[src/rtl/ex_mem_preloader.sv]
// Streams a 32-bit program/data image into the core's external-memory load
// port. It packs words into two-word instruction plus two-word data beats,
// zero-pads the image up to NUM_BEATS beats, then pulses core reset and
// releases the core.
module ex_mem_preloader #(
    parameter int NUM_BEATS  = 32,
    parameter int ADDR_W     = 9,
    parameter int ADDR_STEP  = 8,
    parameter int RST_CYCLES = 1
) (
    input  logic              clk,
    input  logic              reset,
    input  logic              start,
    input  logic              in_valid,
    output logic              in_ready,
    input  logic [31:0]       in_data,
    input  logic              in_last,
    output logic              enable_load_ex_mem,
    output logic [ADDR_W-1:0] InstExMemAddress,
    output logic [31:0]       InstExMemData1,
    output logic [31:0]       InstExMemData2,
    output logic [ADDR_W-1:0] DataExMemAddress,
    output logic [31:0]       DataExMemData1,
    output logic [31:0]       DataExMemData2,
    output logic              core_reset,
    output logic              busy,
    output logic              done,
    output logic              overflow
);

    localparam int BW = $clog2(NUM_BEATS + 1);
    localparam int RW = (RST_CYCLES > 1) ? $clog2(RST_CYCLES) : 1;

    typedef enum logic [2:0] {IDLE, FILL, WRITE, PAD, CORE_RST, RUN} stateT;

    stateT             stateReg, stateNext;
    logic [31:0]       slotBuf [4];
    logic [31:0]       beatWord [4];
    logic [31:0]       pinData [4];
    logic [1:0]        slotCnt;
    logic [BW-1:0]     beatCnt;
    logic [ADDR_W-1:0] addrReg;
    logic [ADDR_W-1:0] pinAddr;
    logic [ADDR_W-1:0] addrStep;
    logic [RW-1:0]     rstCnt;
    logic              lastSeen;
    logic              overflowReg;
    logic              accept;
    logic              beatDone;
    logic              lastBeat;
    logic              rstDone;

    // The FILL state is the only one that accepts words, so the handshake
    // reduces to in_valid while filling.
    assign accept   = (stateReg == FILL) && in_valid;
    assign beatDone = accept && ((slotCnt == 2'd3) || in_last);
    assign lastBeat = (beatCnt == BW'(NUM_BEATS - 1));
    assign rstDone  = (rstCnt == RW'(RST_CYCLES - 1));
    assign addrStep = addrReg + ADDR_W'(ADDR_STEP);

    // Beat as it would look if the word now on in_data closes it: earlier
    // slots come from the buffer, later slots are zero-filled.
    generate
        for (genvar gi = 0; gi < 4; gi++) begin : gBeatWord
            localparam logic [1:0] SLOT = 2'(gi);
            assign beatWord[gi] = (SLOT < slotCnt)  ? slotBuf[gi] :
                                  (SLOT == slotCnt) ? in_data     : 32'd0;
        end
    endgenerate

    // State register.
    always_ff @(posedge clk) begin
        if (reset) stateReg <= IDLE;
        else       stateReg <= stateNext;
    end

    // Next-state logic.
    always_comb begin
        stateNext = stateReg;
        case (stateReg)
            IDLE, RUN: if (start) stateNext = FILL;
            FILL:      if (beatDone) stateNext = WRITE;
            WRITE:     stateNext = lastBeat ? CORE_RST : (lastSeen ? PAD : FILL);
            PAD:       if (lastBeat) stateNext = CORE_RST;
            CORE_RST:  if (rstDone) stateNext = RUN;
            default:   stateNext = IDLE;
        endcase
    end

    // State-decoded outputs.
    always_comb begin
        in_ready           = 1'b0;
        enable_load_ex_mem = 1'b0;
        core_reset         = 1'b0;
        busy               = 1'b0;
        done               = 1'b0;
        case (stateReg)
            IDLE:     core_reset = 1'b1;
            FILL:     begin in_ready = 1'b1; busy = 1'b1; end
            WRITE:    begin enable_load_ex_mem = 1'b1; busy = 1'b1; end
            PAD:      begin enable_load_ex_mem = 1'b1; busy = 1'b1; end
            CORE_RST: begin core_reset = 1'b1; busy = 1'b1; end
            RUN:      done = 1'b1;
            default:  core_reset = 1'b1;
        endcase
    end

    // Datapath: slot buffer, counters, and the pin registers that hold the
    // beat presented during each strobe (and keep it afterwards).
    always_ff @(posedge clk) begin
        if (reset) begin
            for (int i = 0; i < 4; i++) begin
                slotBuf[i] <= 32'd0;
                pinData[i] <= 32'd0;
            end
            slotCnt     <= 2'd0;
            beatCnt     <= '0;
            addrReg     <= '0;
            pinAddr     <= '0;
            rstCnt      <= '0;
            lastSeen    <= 1'b0;
            overflowReg <= 1'b0;
        end else begin
            case (stateReg)
                IDLE, RUN: begin
                    if (start) begin
                        addrReg     <= '0;
                        beatCnt     <= '0;
                        slotCnt     <= 2'd0;
                        lastSeen    <= 1'b0;
                        overflowReg <= 1'b0;
                    end
                end
                FILL: begin
                    if (accept) begin
                        slotBuf[slotCnt] <= in_data;
                        slotCnt          <= slotCnt + 2'd1;
                        if (in_last) lastSeen <= 1'b1;
                    end
                    if (beatDone) begin
                        pinAddr <= addrReg;
                        for (int i = 0; i < 4; i++) pinData[i] <= beatWord[i];
                    end
                end
                WRITE: begin
                    addrReg <= addrStep;
                    beatCnt <= beatCnt + BW'(1);
                    slotCnt <= 2'd0;
                    rstCnt  <= '0;
                    if (lastBeat && !lastSeen) overflowReg <= 1'b1;
                    // Entering PAD: present the first all-zero beat.
                    if (!lastBeat && lastSeen) begin
                        pinAddr <= addrStep;
                        for (int i = 0; i < 4; i++) pinData[i] <= 32'd0;
                    end
                end
                PAD: begin
                    addrReg <= addrStep;
                    beatCnt <= beatCnt + BW'(1);
                    rstCnt  <= '0;
                    if (!lastBeat) pinAddr <= addrStep;
                end
                CORE_RST: rstCnt <= rstCnt + RW'(1);
                default: ;
            endcase
        end
    end

    assign InstExMemAddress = pinAddr;
    assign DataExMemAddress = pinAddr;
    assign InstExMemData1   = pinData[0];
    assign InstExMemData2   = pinData[1];
    assign DataExMemData1   = pinData[2];
    assign DataExMemData2   = pinData[3];
    assign overflow         = overflowReg;

endmodule
[config.mk]
export PLATFORM = asap7
export DESIGN_NAME = ex_mem_preloader
export DESIGN_NICKNAME = d
export VERILOG_FILES = /design/src/rtl/ex_mem_preloader.sv
export SDC_FILE = /design/constraint.sdc
export NUM_CORES = 1
export LEC_CHECK = 0
export BUFFER_PORTS_ARGS = -buffer_cell BUFx4_ASAP7_75t_R
export CAP_MARGIN = 10
export CORE_MARGIN = 1
export CORE_UTILIZATION = 60
export CORNER = BC
export CTS_CLUSTER_SIZE = 24
export DETAILED_ROUTE_END_ITERATION = 6
export GPL_TIMING_DRIVEN = 1
export HOLD_SLACK_MARGIN = 6.0
export PLACE_DENSITY = 0.91
export SLEW_MARGIN = 5
export SYNTH_ARGS = -nofsm -noshare
export SYNTH_HDL_FRONTEND = slang
export SYNTH_SLANG_ARGS = --single-unit
[constraint.sdc]
# times in ps, capacitances in fF
create_clock -name clk -period 630 [get_ports clk]
set_clock_uncertainty 20 [all_clocks]
set_input_delay 94.5 -clock clk [delete_from_list [all_inputs] [get_ports clk]]
set_output_delay 94.5 -clock clk [all_outputs]
set_load 0.5 [all_outputs]
Word-level counts from Yosys, hierarchy flattened
Memories as Yosys holds them, arrays and structs flattened. Index checks and enable logic that the tools add are counted.

Register bits after elaboration: 32. Memories: 2. Bits in writable memories: 256. Memory bits (read-only): 0. Bits in latches: 0. Output and inout port bits: 152.

Memory list: pinData (words 4, width 32, read ports 4, clocked after Yosys merged registers in 0, wr ports 4, RTL line 39) `logic [31:0] pinData [4];`; slotBuf (words 4, width 32, read ports 3, clocked after Yosys merged registers in 0, wr ports 4, RTL line 37) `logic [31:0] slotBuf [4];`.

Div/mod/pow operators: 0. $add $sub $neg: 4. Multiply operators: 0. Reductions and logical operators: 26. $lt $le $gt $ge: 3. Multiplexer cells: 62. Bitwise operators: 8. Shifts and indexed selects: 0. Equality and inequality tests: 19.

Operator list (number): $mux 32 (16); $mux 9 (4); $reduce_or 32->1 (1); $pmux 9 s3 (1); $mux 1 (24); $ne 2x2->1 const B (9); $pmux 9 s2 (1); $mux 3 (5); $pmux 3 s5 (1); $pmux 6 s2 (1); $reduce_and 4->1 (3); $add 9x4->9 const B (1); $mux 2 (4); $or 1x1->1 (8); $reduce_bool 2->1 (4); $reduce_or 4->1 (2); $add 6x1->6 const B (1); $eq 3x2->1 const B (2); $eq 3x3->1 const B (2); $eq 6x5->1 const B (1); $mux 6 (1); $pmux 1 s2 (3); $pmux 2 s3 (1); $reduce_and 3->1 (2); other kinds (16) (24).

Longest topological paths before layout
Gate-level depths: netlist of the first run.

Word-level depth: 9. Mapped depth: 8. Mapped depth without buffers: 6.

Worst setup path before layout of the first run
Ideal clock, no wire load.

Path kind: in2reg. From: in reset. To: mem pinData[0][24]. Path slack: 367.7 ps. Stages on the path: 6. Data required time: 595.0 ps. Path buffers: 2. Setup time: 15.0 ps. Data arrival time: 227.3 ps. Path through: BUFx4 INVx1 AND3x1 BUFx2 OA211x2 OA21x2.

RTL lines: from (decl) (RTL line 12) `input logic reset,`; to (decl) (RTL line 39).

==> results of run 1 <==
worst min-delay path by stage:
stage / slack [ps] / start / end / depth (start not counted)
after global placement: 15 / pinData[1][27] / pinData[1][27] / 1
final: 16 / pinData[1][6] / pinData[1][6] / 1
after detailed placement: 15 / pinData[1][28] / pinData[1][28] / 1
after CTS: 16 / pinData[1][12] / pinData[1][12] / 1
after floorplan: 14 / pinData[1][0] / pinData[1][0] / 1
after global routing: 16 / pinData[1][12] / pinData[1][12] / 1
per-layer routing:
layer / track usage (%) / part of all wire (%) / wire length (µm)
M7: 0 / 0 / 0
M6: 0 / 0 / 0
M5: 3.00 / 4.0 / 125
M4: 3.01 / 12 / 369
M3: 22.5 / 47 / 1500
M2: 25.9 / 37 / 1170
cell type report:
class	count	area, µm²	share of cell area, %
flip-flops and latches	250	72.9	40.9
multi-input cells	577	66.1	37.1
repair buffers	189	19.2	10.8
inverters	244	10.7	6.02
clock buffers	38	5.44	3.05
well taps	118	3.44	1.93
tie cells	6	0.262	0.147
clock inverters	1	0.0729	0.0409
through the flow:
| stage | util (%) | hold slack [ps] | std cells |
|---|---|---|---|
| after floorplan | - | 14.4 | 1182 |
| after global placement | 66.9 | 15.3 | 1383 |
| after detailed placement | 66.9 | 15.4 | 1384 |
| after CTS | 69.1 | 15.9 | 1423 |
| after global routing | 69.1 | 16.4 | 1423 |
| final | 69.1 | 15.6 | 1423 |
report_power, final:
group / switching [W] / leakage (nW) / internal, W
clock network: 0.000198 / 4.54 / 0.000212
logic: 0.000174 / 74.6 / 0.000148
registers: 0.0000292 / 41.2 / 0.000655
total: 0.000401 / 120 / 0.00101
cell usage in the layout, fill, tap and decap left out, drive strengths merged, types with 6 or more instances in the layout:
master	netlist	routed
DFFHQN	250	250
INV	244	245
BUF	105	227
AND2	106	106
AO22	96	96
NAND2	50	50
AO21	49	49
OA211	39	39
OA21	35	35
AO32	33	33
OAI22	33	33
AO33	32	32
AOI22	32	32
NOR2	15	15
AND3	13	13
OR3	11	11
TIELO	1	6
registers in the layout, summed over array words and instances (netlist names):
| signal | flops |
|---|---|
| stateReg | 3 |
| slotBuf | 96 |
| pinData | 128 |
| DataExMemAddress | 6 |
| beatCnt | 6 |
| addrReg | 6 |
| rstCnt | 1 |
| lastSeen | 1 |
| overflow | 1 |
| slotCnt | 2 |
cells by family after synthesis:
family	Yosys count	share of synthesized area, %
compound gates	357	27.8
buf+inv	349	12.4
flops	250	45.9
simple gates	214	13.3
xor+xnor	6	0.606
other cells	1	0.0276
worst max-delay path: cells and delay by family, from the launching register on:
kind | cells | cell delay (ps)
flip-flops | 1 | 72
AND/OR/NAND/NOR | 4 | 203
buffers and inverters | 2 | 79
==> impl_metrics.tcl, run 1 <==
set metrics [dict create \
    status "finished clean" \
    grt.overflow.total 0 \
    synth-seq-cells 250 \
    cts_setup_buffers 0 \
    synth_area_um2 159 \
    clk_path_buf_depth 3 \
    nets 1332 \
    yosys.area.top_type "DFFHQNx1" \
    synth_top_area_share_pct 45.9 \
    setup_slack_ps 238 \
    ff2ff_setup_slack_ps 238 \
    tightest_slew_ps 261 \
    finalSetupViolCount 0 \
    min_path_type "reg -> reg" \
    routed_via_density 7.64 \
    yosysSeqAreaShare_pct 45.9 \
    crit_path_end "pinData[3][18]" \
    synthTopCellsByCount "DFFHQNx1 (250), INVx1 (242), AO22x1 (96)" \
    min_period_ps 392 \
    synth.area.top_cells "DFFHQNx1 (46%), AO22x1 (7.9%), INVx1 (6.7%)" \
    start_util_pct 61.5 \
    drt-total-wl_um 3160 \
    dr.pass1.iters 4 \
    async_flop_share_pct 0 \
    port_buffers 182 \
    cts_root_buf "BUFx4" \
    grt_start_max_net_pins 98 \
    wl_per_cell_um 2.22 \
    cp_slowest_cell "OR2x2" \
    grt_pass1_vias 10000 \
    r2r_cells 6 \
    cts_tree "done" \
    leakage_nw 120 \
    power_density_nw_per_um2 7950 \
    yosysMostFrequentCell "DFFHQNx1" \
    dieWidth_um 18.3 \
    cts_htree_levels 1 \
    area_growth_pct 12.3 \
    die_h_um 18.3 \
    cts.repair.resized 0 \
    hold_violations 0 \
    drc 0 \
    numClockSinks 250 \
    dieArea_um2 334 \
    hold_buffers 0 \
    critPathArrivalTime_ps 443 \
    crit_path_start "stateReg[1]" \
    clkTransAtPathRegs_ps 12 \
    dp_hpwl_um 2090 \
    postLayoutCellArea_um2 178 \
    routabilityCongestion 0.545 \
    ys_warn_count 1 \
    core_um2 258 \
    fmax_mhz 2550 \
    synthCells 1177 \
    p_total_w 0.00142 \
    synthFlopType "DFFHQNx1" \
    io_pins 189 \
    fin_setup_tns_ps 0 \
    final.fill_count 1247 \
    routed-via-count 10900 \
    cts_buffers 27 \
    ant_nets 0 \
    rsz0062_at_grt "no" \
    grt_usage_pct 11.1 \
    rows 59 \
    worst_path_largest_cell_delay_ps 75 \
    required_ps 681 \
    worstSetupEndpointType "flip-flop" \
    path_class "reg -> reg" \
    post_dp_cell_area_um2 173 \
    place_ws_ps 208 \
    grt_pass1_wl_um 5020 \
    worstReg2RegEnd "pinData[3][18]" \
    start_kind "flip-flop" \
    clock_latency_ps 74 \
    ir_drop_mv 3.78 \
    drt_iter0_markers 296 \
    reg2reg_from "stateReg[1]" \
    drive_above_1_share_pct 35.4 \
    critPathMaxFanout 47 \
    avgSynthCellArea_um2 0.135 \
    period_share_pct 62.3 \
    cap_violations 0 \
    drv_slew 0 \
    crit_chain "INVx1 -> NAND2x1 -> OR4x2 -> OR2x2 -> BUFx3 -> AND2x2" \
    diodes 0 \
    ys_types 43 \
    slew_headroom_pct 18.4 \
]
Note: power is estimated with default switching activity, not from simulation.
==> run 2: changes to the inputs <==
CORE_UTILIZATION = 52   (was 60)
PLACE_DENSITY = 0.84   (was 0.91)
clock period = 340 ps   (was 630 ps; I/O delays follow)
==> run 2 against run 1 <==
Critical path depth is 3 lower. Die area grew 14%. Power increased by 99%. Cell area rose by 6.7%. Sequential power is 86% higher. Sequential share of layout area decreased by 2.6 points. Global-route usage down 0.050 points. Worst hold slack worse by 6.9 ps. Critical path type is now reg -> out. Critical endpoint is now done. Largest cell class unchanged.
==> impl_metrics.tcl, run 2 (synthesized netlist as in run 1, its figures left out) <==
set metrics [dict create \
    dieWidth_um 19.5 \
    max_flop_register "pinData" \
    grt.overflow.total 0 \
    clkTransAtPathRegs_ps 14 \
    drv_slew 0 \
    nets 1459 \
    clk_path_buf_depth 3 \
    drt_iter0_markers 196 \
    min_period_ps 315 \
    start_util_pct 52.7 \
    reg.largest.list "pinData (128), slotBuf (96)" \
    leakage_nw 130 \
    period_share_pct 92.6 \
    holdWs_ps 8.74 \
    final.fill_count 1370 \
    start_kind "flip-flop" \
    hp-start "in_data[26]" \
    hold_violations 0 \
    rows 64 \
    dp.cells 1416 \
    slew_headroom_pct 51.1 \
    ant_nets 0 \
    largest_register_ffs 128 \
    numClockSinks 250 \
    final_cells 1570 \
    finalSetupViolCount 0 \
    drc 0 \
    worstReg2RegEnd "pinData[3][12]" \
    area_growth_pct 19.9 \
    cts_buffers 28 \
    io_pins 189 \
    cts_tree "done" \
    power_density_nw_per_um2 14800 \
    drive_above_1_share_pct 41.5 \
    port_buffers 182 \
    dr.pass1.iters 4 \
    fmax_mhz 3170 \
    routed_via_density 7.45 \
    cap_violations 0 \
    post_dp_cell_area_um2 175 \
    r2r_cells 6 \
    min_path_cells 4 \
    postLayoutCellArea_um2 190 \
    wl_per_cell_um 2.29 \
    ff2ff_setup_slack_ps 47 \
    cts_root_buf "BUFx4" \
    routed-via-count 11700 \
    critPathMaxFanout 14 \
    path_class "reg -> out" \
    min_path_type "in -> reg" \
    ir_drop_mv 5.16 \
    most-common-layout-cells "DFFHQNx1 (250), INVx1 (241), BUFx4 (185)" \
    tightest_slew_ps 156 \
    grt_pass1_wl_um 5530 \
    routabilityCongestion 0.569 \
    clock_latency_ps 75 \
    cts_htree_levels 1 \
    grt_usage_pct 11.1 \
    required_ps 269 \
    grt_start_max_net_pins 66 \
    dieArea_um2 379 \
    drt-total-wl_um 3590 \
    rsz0062_at_grt "no" \
    diodes 0 \
    core_um2 301 \
    final_util_pct 63.1 \
    hold_end "slotBuf[2][26]" \
    final_common_cell "DFFHQNx1" \
    status "finished clean" \
    cts.repair.resized 0 \
    dp_hpwl_um 2270 \
    worstSetupEndpointType "output pin" \
    critPathArrivalTime_ps 244 \
    fin_setup_tns_ps 0 \
    grt_pass1_vias 10500 \
    reg2reg_from "stateReg[2]" \
    die_h_um 19.5 \
]
-- run 2: layer usage --
| layer | vias up | routed length, µm | global-route usage [%] | share of wire, % |
|---|---|---|---|---|
| M7 | - | 0 | 0 | 0 |
| M4 | 148 | 432 | 2.45 | 12 |
| M2 | 6217 | 1310 | 26.4 | 36 |
| M1 | 4464 | - | - | - |
| M5 | 0 | 118 | 2.46 | 3.3 |
| M6 | 0 | 0 | 0 | 0 |
| M3 | 861 | 1730 | 22.6 | 48 |
-- run 2: worst max path at each step --
| stage | slack (ps) | start | end | cells after the start |
|---|---|---|---|---|
| 2_1_floorplan | 115 | beatCnt[0] | pinData[0][10] | 8 |
| 3_3_place_gp | 63 | stateReg[2] | pinData[3][19] | 6 |
| 3_5_place_dp | 59 | stateReg[2] | pinData[3][31] | 6 |
| 4_1_cts | 27 | stateReg[2] | done | 3 |
| 5_1_grt | 17 | stateReg[2] | done | 3 |
| 6_report | 25 | stateReg[2] | done | 3 |
-- run 2: timing repair --
| item | 4_1_cts | 5_1_grt |
|---|---|---|
| setup buffers | 0 | 0 |
| hold buffers | 97 | 7 |
| hold endpoints to repair | 205 | 11 |
-- run 2: worst max-delay path, cell delays in order (launching register included) --
cell and delay, ps:
DFFHQNx1 69, INVx1 50, AND3x1 29, BUFx4 19
-- run 2: metrics by stage --
step                worst slack (ps)  power (W)
floorplan                        115    0.00179
global route                    16.7    0.00289
detailed placement              59.1    0.00190
CTS                             27.2    0.00282
global placement                62.5    0.00189
finish                          25.0    0.00282
-- run 2: area by class of cell --
class / count / area, µm² / share of cell area, %
multi-input combinational: 577 / 66.1 / 34.8
tie: 6 / 0.262 / 0.138
sequential: 250 / 72.9 / 38.3
clock inverter: 2 / 0.394 / 0.207
inverter: 244 / 10.7 / 5.64
tap: 128 / 3.73 / 1.96
timing repair buffer: 315 / 29.1 / 15.3
clock buffer: 48 / 7.00 / 3.68
-- run 2: where the power goes --
part	switching, W	internal [W]
registers	0.0000541	0.00121
clock network	0.000396	0.000513
logic	0.000342	0.000302
total	0.000793	0.00203
==> run 3: changes to the inputs <==
==> constraint.sdc (replaced) <==
# times in ps, capacitances in fF
create_clock -name clk -period 340 [get_ports clk]
set_clock_uncertainty 20 [all_clocks]
set_input_delay 68 -clock clk [delete_from_list [all_inputs] [get_ports clk]]
set_output_delay 68 -clock clk [all_outputs]
set_load 0.5 [all_outputs]
==> run 3 against run 2 <==
Sequential power barely moved. Final cell count fell by 3.1%. Flip-flop and latch count is the same. First-iteration DRC count grew 25%. Clock power shrank 5.4%. Via count decreased by 3.6%. Core utilization fell by 1.3 points. Critical path type unchanged.
==> impl_metrics.tcl, run 3 (synthesized netlist as in run 1, its figures left out) <==
set metrics [dict create \
    status "finished clean" \
    io_pins 189 \
    slew_headroom_pct 52.2 \
    drt-total-wl_um 3260 \
    drv_slew 0 \
    routed_via_density 7.41 \
    rows 64 \
    reg.largest.list "pinData (128), slotBuf (96)" \
    start_util_pct 52.7 \
    rsz0062_at_grt "no" \
    routed-via-count 11300 \
    die_h_um 19.5 \
    area_growth_pct 17.4 \
    dieWidth_um 19.5 \
    final_util_pct 61.8 \
    setup_slack_ps 19.2 \
    ir_drop_mv 5.32 \
    largest_register_ffs 128 \
    wl_per_cell_um 2.15 \
    cts_root_buf "BUFx4" \
    ant_nets 0 \
    cts_htree_levels 1 \
    grt.overflow.total 0 \
    finalSetupViolCount 0 \
    clock_latency_ps 74 \
    core_um2 301 \
    place_ws_ps 59.9 \
    critPathMaxFanout 11 \
    final_cells 1521 \
    dp_hpwl_um 2240 \
    min_period_ps 321 \
    leakage_nw 127 \
    nets 1415 \
    fmax_mhz 3120 \
    cap_violations 0 \
    hold_violations 0 \
    grt_pass1_wl_um 5120 \
    drive_above_1_share_pct 39.5 \
    clk_path_buf_depth 3 \
    required_ps 252 \
    cts_tree "done" \
    numClockSinks 250 \
    drc 0 \
    grt_usage_pct 10.1 \
    diodes 0 \
    dieArea_um2 379 \
    routabilityCongestion 0.563 \
    cts_buffers 28 \
    max_flop_register "pinData" \
    drt_iter0_markers 245 \
    final_common_cell "DFFHQNx1" \
    port_buffers 182 \
    critPathArrivalTime_ps 233 \
    dp.cells 1416 \
    min_path_type "in -> reg" \
    worstSetupEndpointType "output pin" \
    grt_start_max_net_pins 67 \
    tightest_slew_ps 153 \
    period_share_pct 94.4 \
    most-common-layout-cells "DFFHQNx1 (250), INVx1 (241), BUFx4 (185)" \
    start_kind "flip-flop" \
    fin_setup_tns_ps 0 \
    power_density_nw_per_um2 14800 \
    dr.pass1.iters 4 \
    holdWs_ps 9.89 \
    grt_pass1_vias 10200 \
    cts.repair.resized 0 \
    clkTransAtPathRegs_ps 12 \
    path_class "reg -> out" \
]
## run 3: final timing paths
kind                        from        endpoint  slack (ps)  cells after the start
setup / recovery     stateReg[2]            done          19                      4
hold / removal       in_data[10]  slotBuf[0][10]          10                      3
setup reg to reg     stateReg[0]   pinData[3][1]          55                      6
hold reg to reg   pinData[1][23]  pinData[1][23]          15                      1
## run 3: cell type report
class | count | area [µm²]
sequential | 250 | 72.9
clock buffer | 44 | 6.55
clock inverter | 1 | 0.0729
inverter | 244 | 10.7
tie | 6 | 0.262
fill | 1434 | 115
tap | 128 | 3.73
timing repair buffer | 271 | 25.9
multi-input combinational | 577 | 66.1
## run 3: power breakdown
| group | internal (W) | switching, W | total, W |
|---|---|---|---|
| sequential | 0.00121 | 0.0000461 | 0.00126 |
| combinational | 0.000290 | 0.000341 | 0.000632 |
| clock | 0.000480 | 0.000381 | 0.000860 |
## run 3: critical path, stage by stage (launching register included)
cell and delay (ps):
DFFHQNx1 53, BUFx3 27, INVx1 32, AND3x1 27
BUFx4 18
## run 3: routing by layer
metal / vias to the layer above / routed length (µm) / global-route usage (%)
M7: - / 0 / 0
M6: 0 / 0 / 0
M5: 0 / 114 / 2.36
M4: 140 / 364 / 2.41
M3: 763 / 1580 / 20.4
M2: 5999 / 1210 / 23.9
M1: 4371 / - / -
## run 3: timing repair
action                     4_1_cts  5_1_grt
hold endpoints to repair       132       31
setup endpoints to repair        0        0
hold buffers                    42       18
setup buffers                    0        0
## run 3: through the flow
| step | cell area (µm²) | power [W] |
|---|---|---|
| final | 186 | 0.00275 |
| after global routing | 186 | 0.00282 |
| after CTS | 185 | 0.00275 |
| after detailed placement | 175 | 0.00190 |
| after global placement | 175 | 0.00190 |
| after floorplan | 159 | 0.00179 |
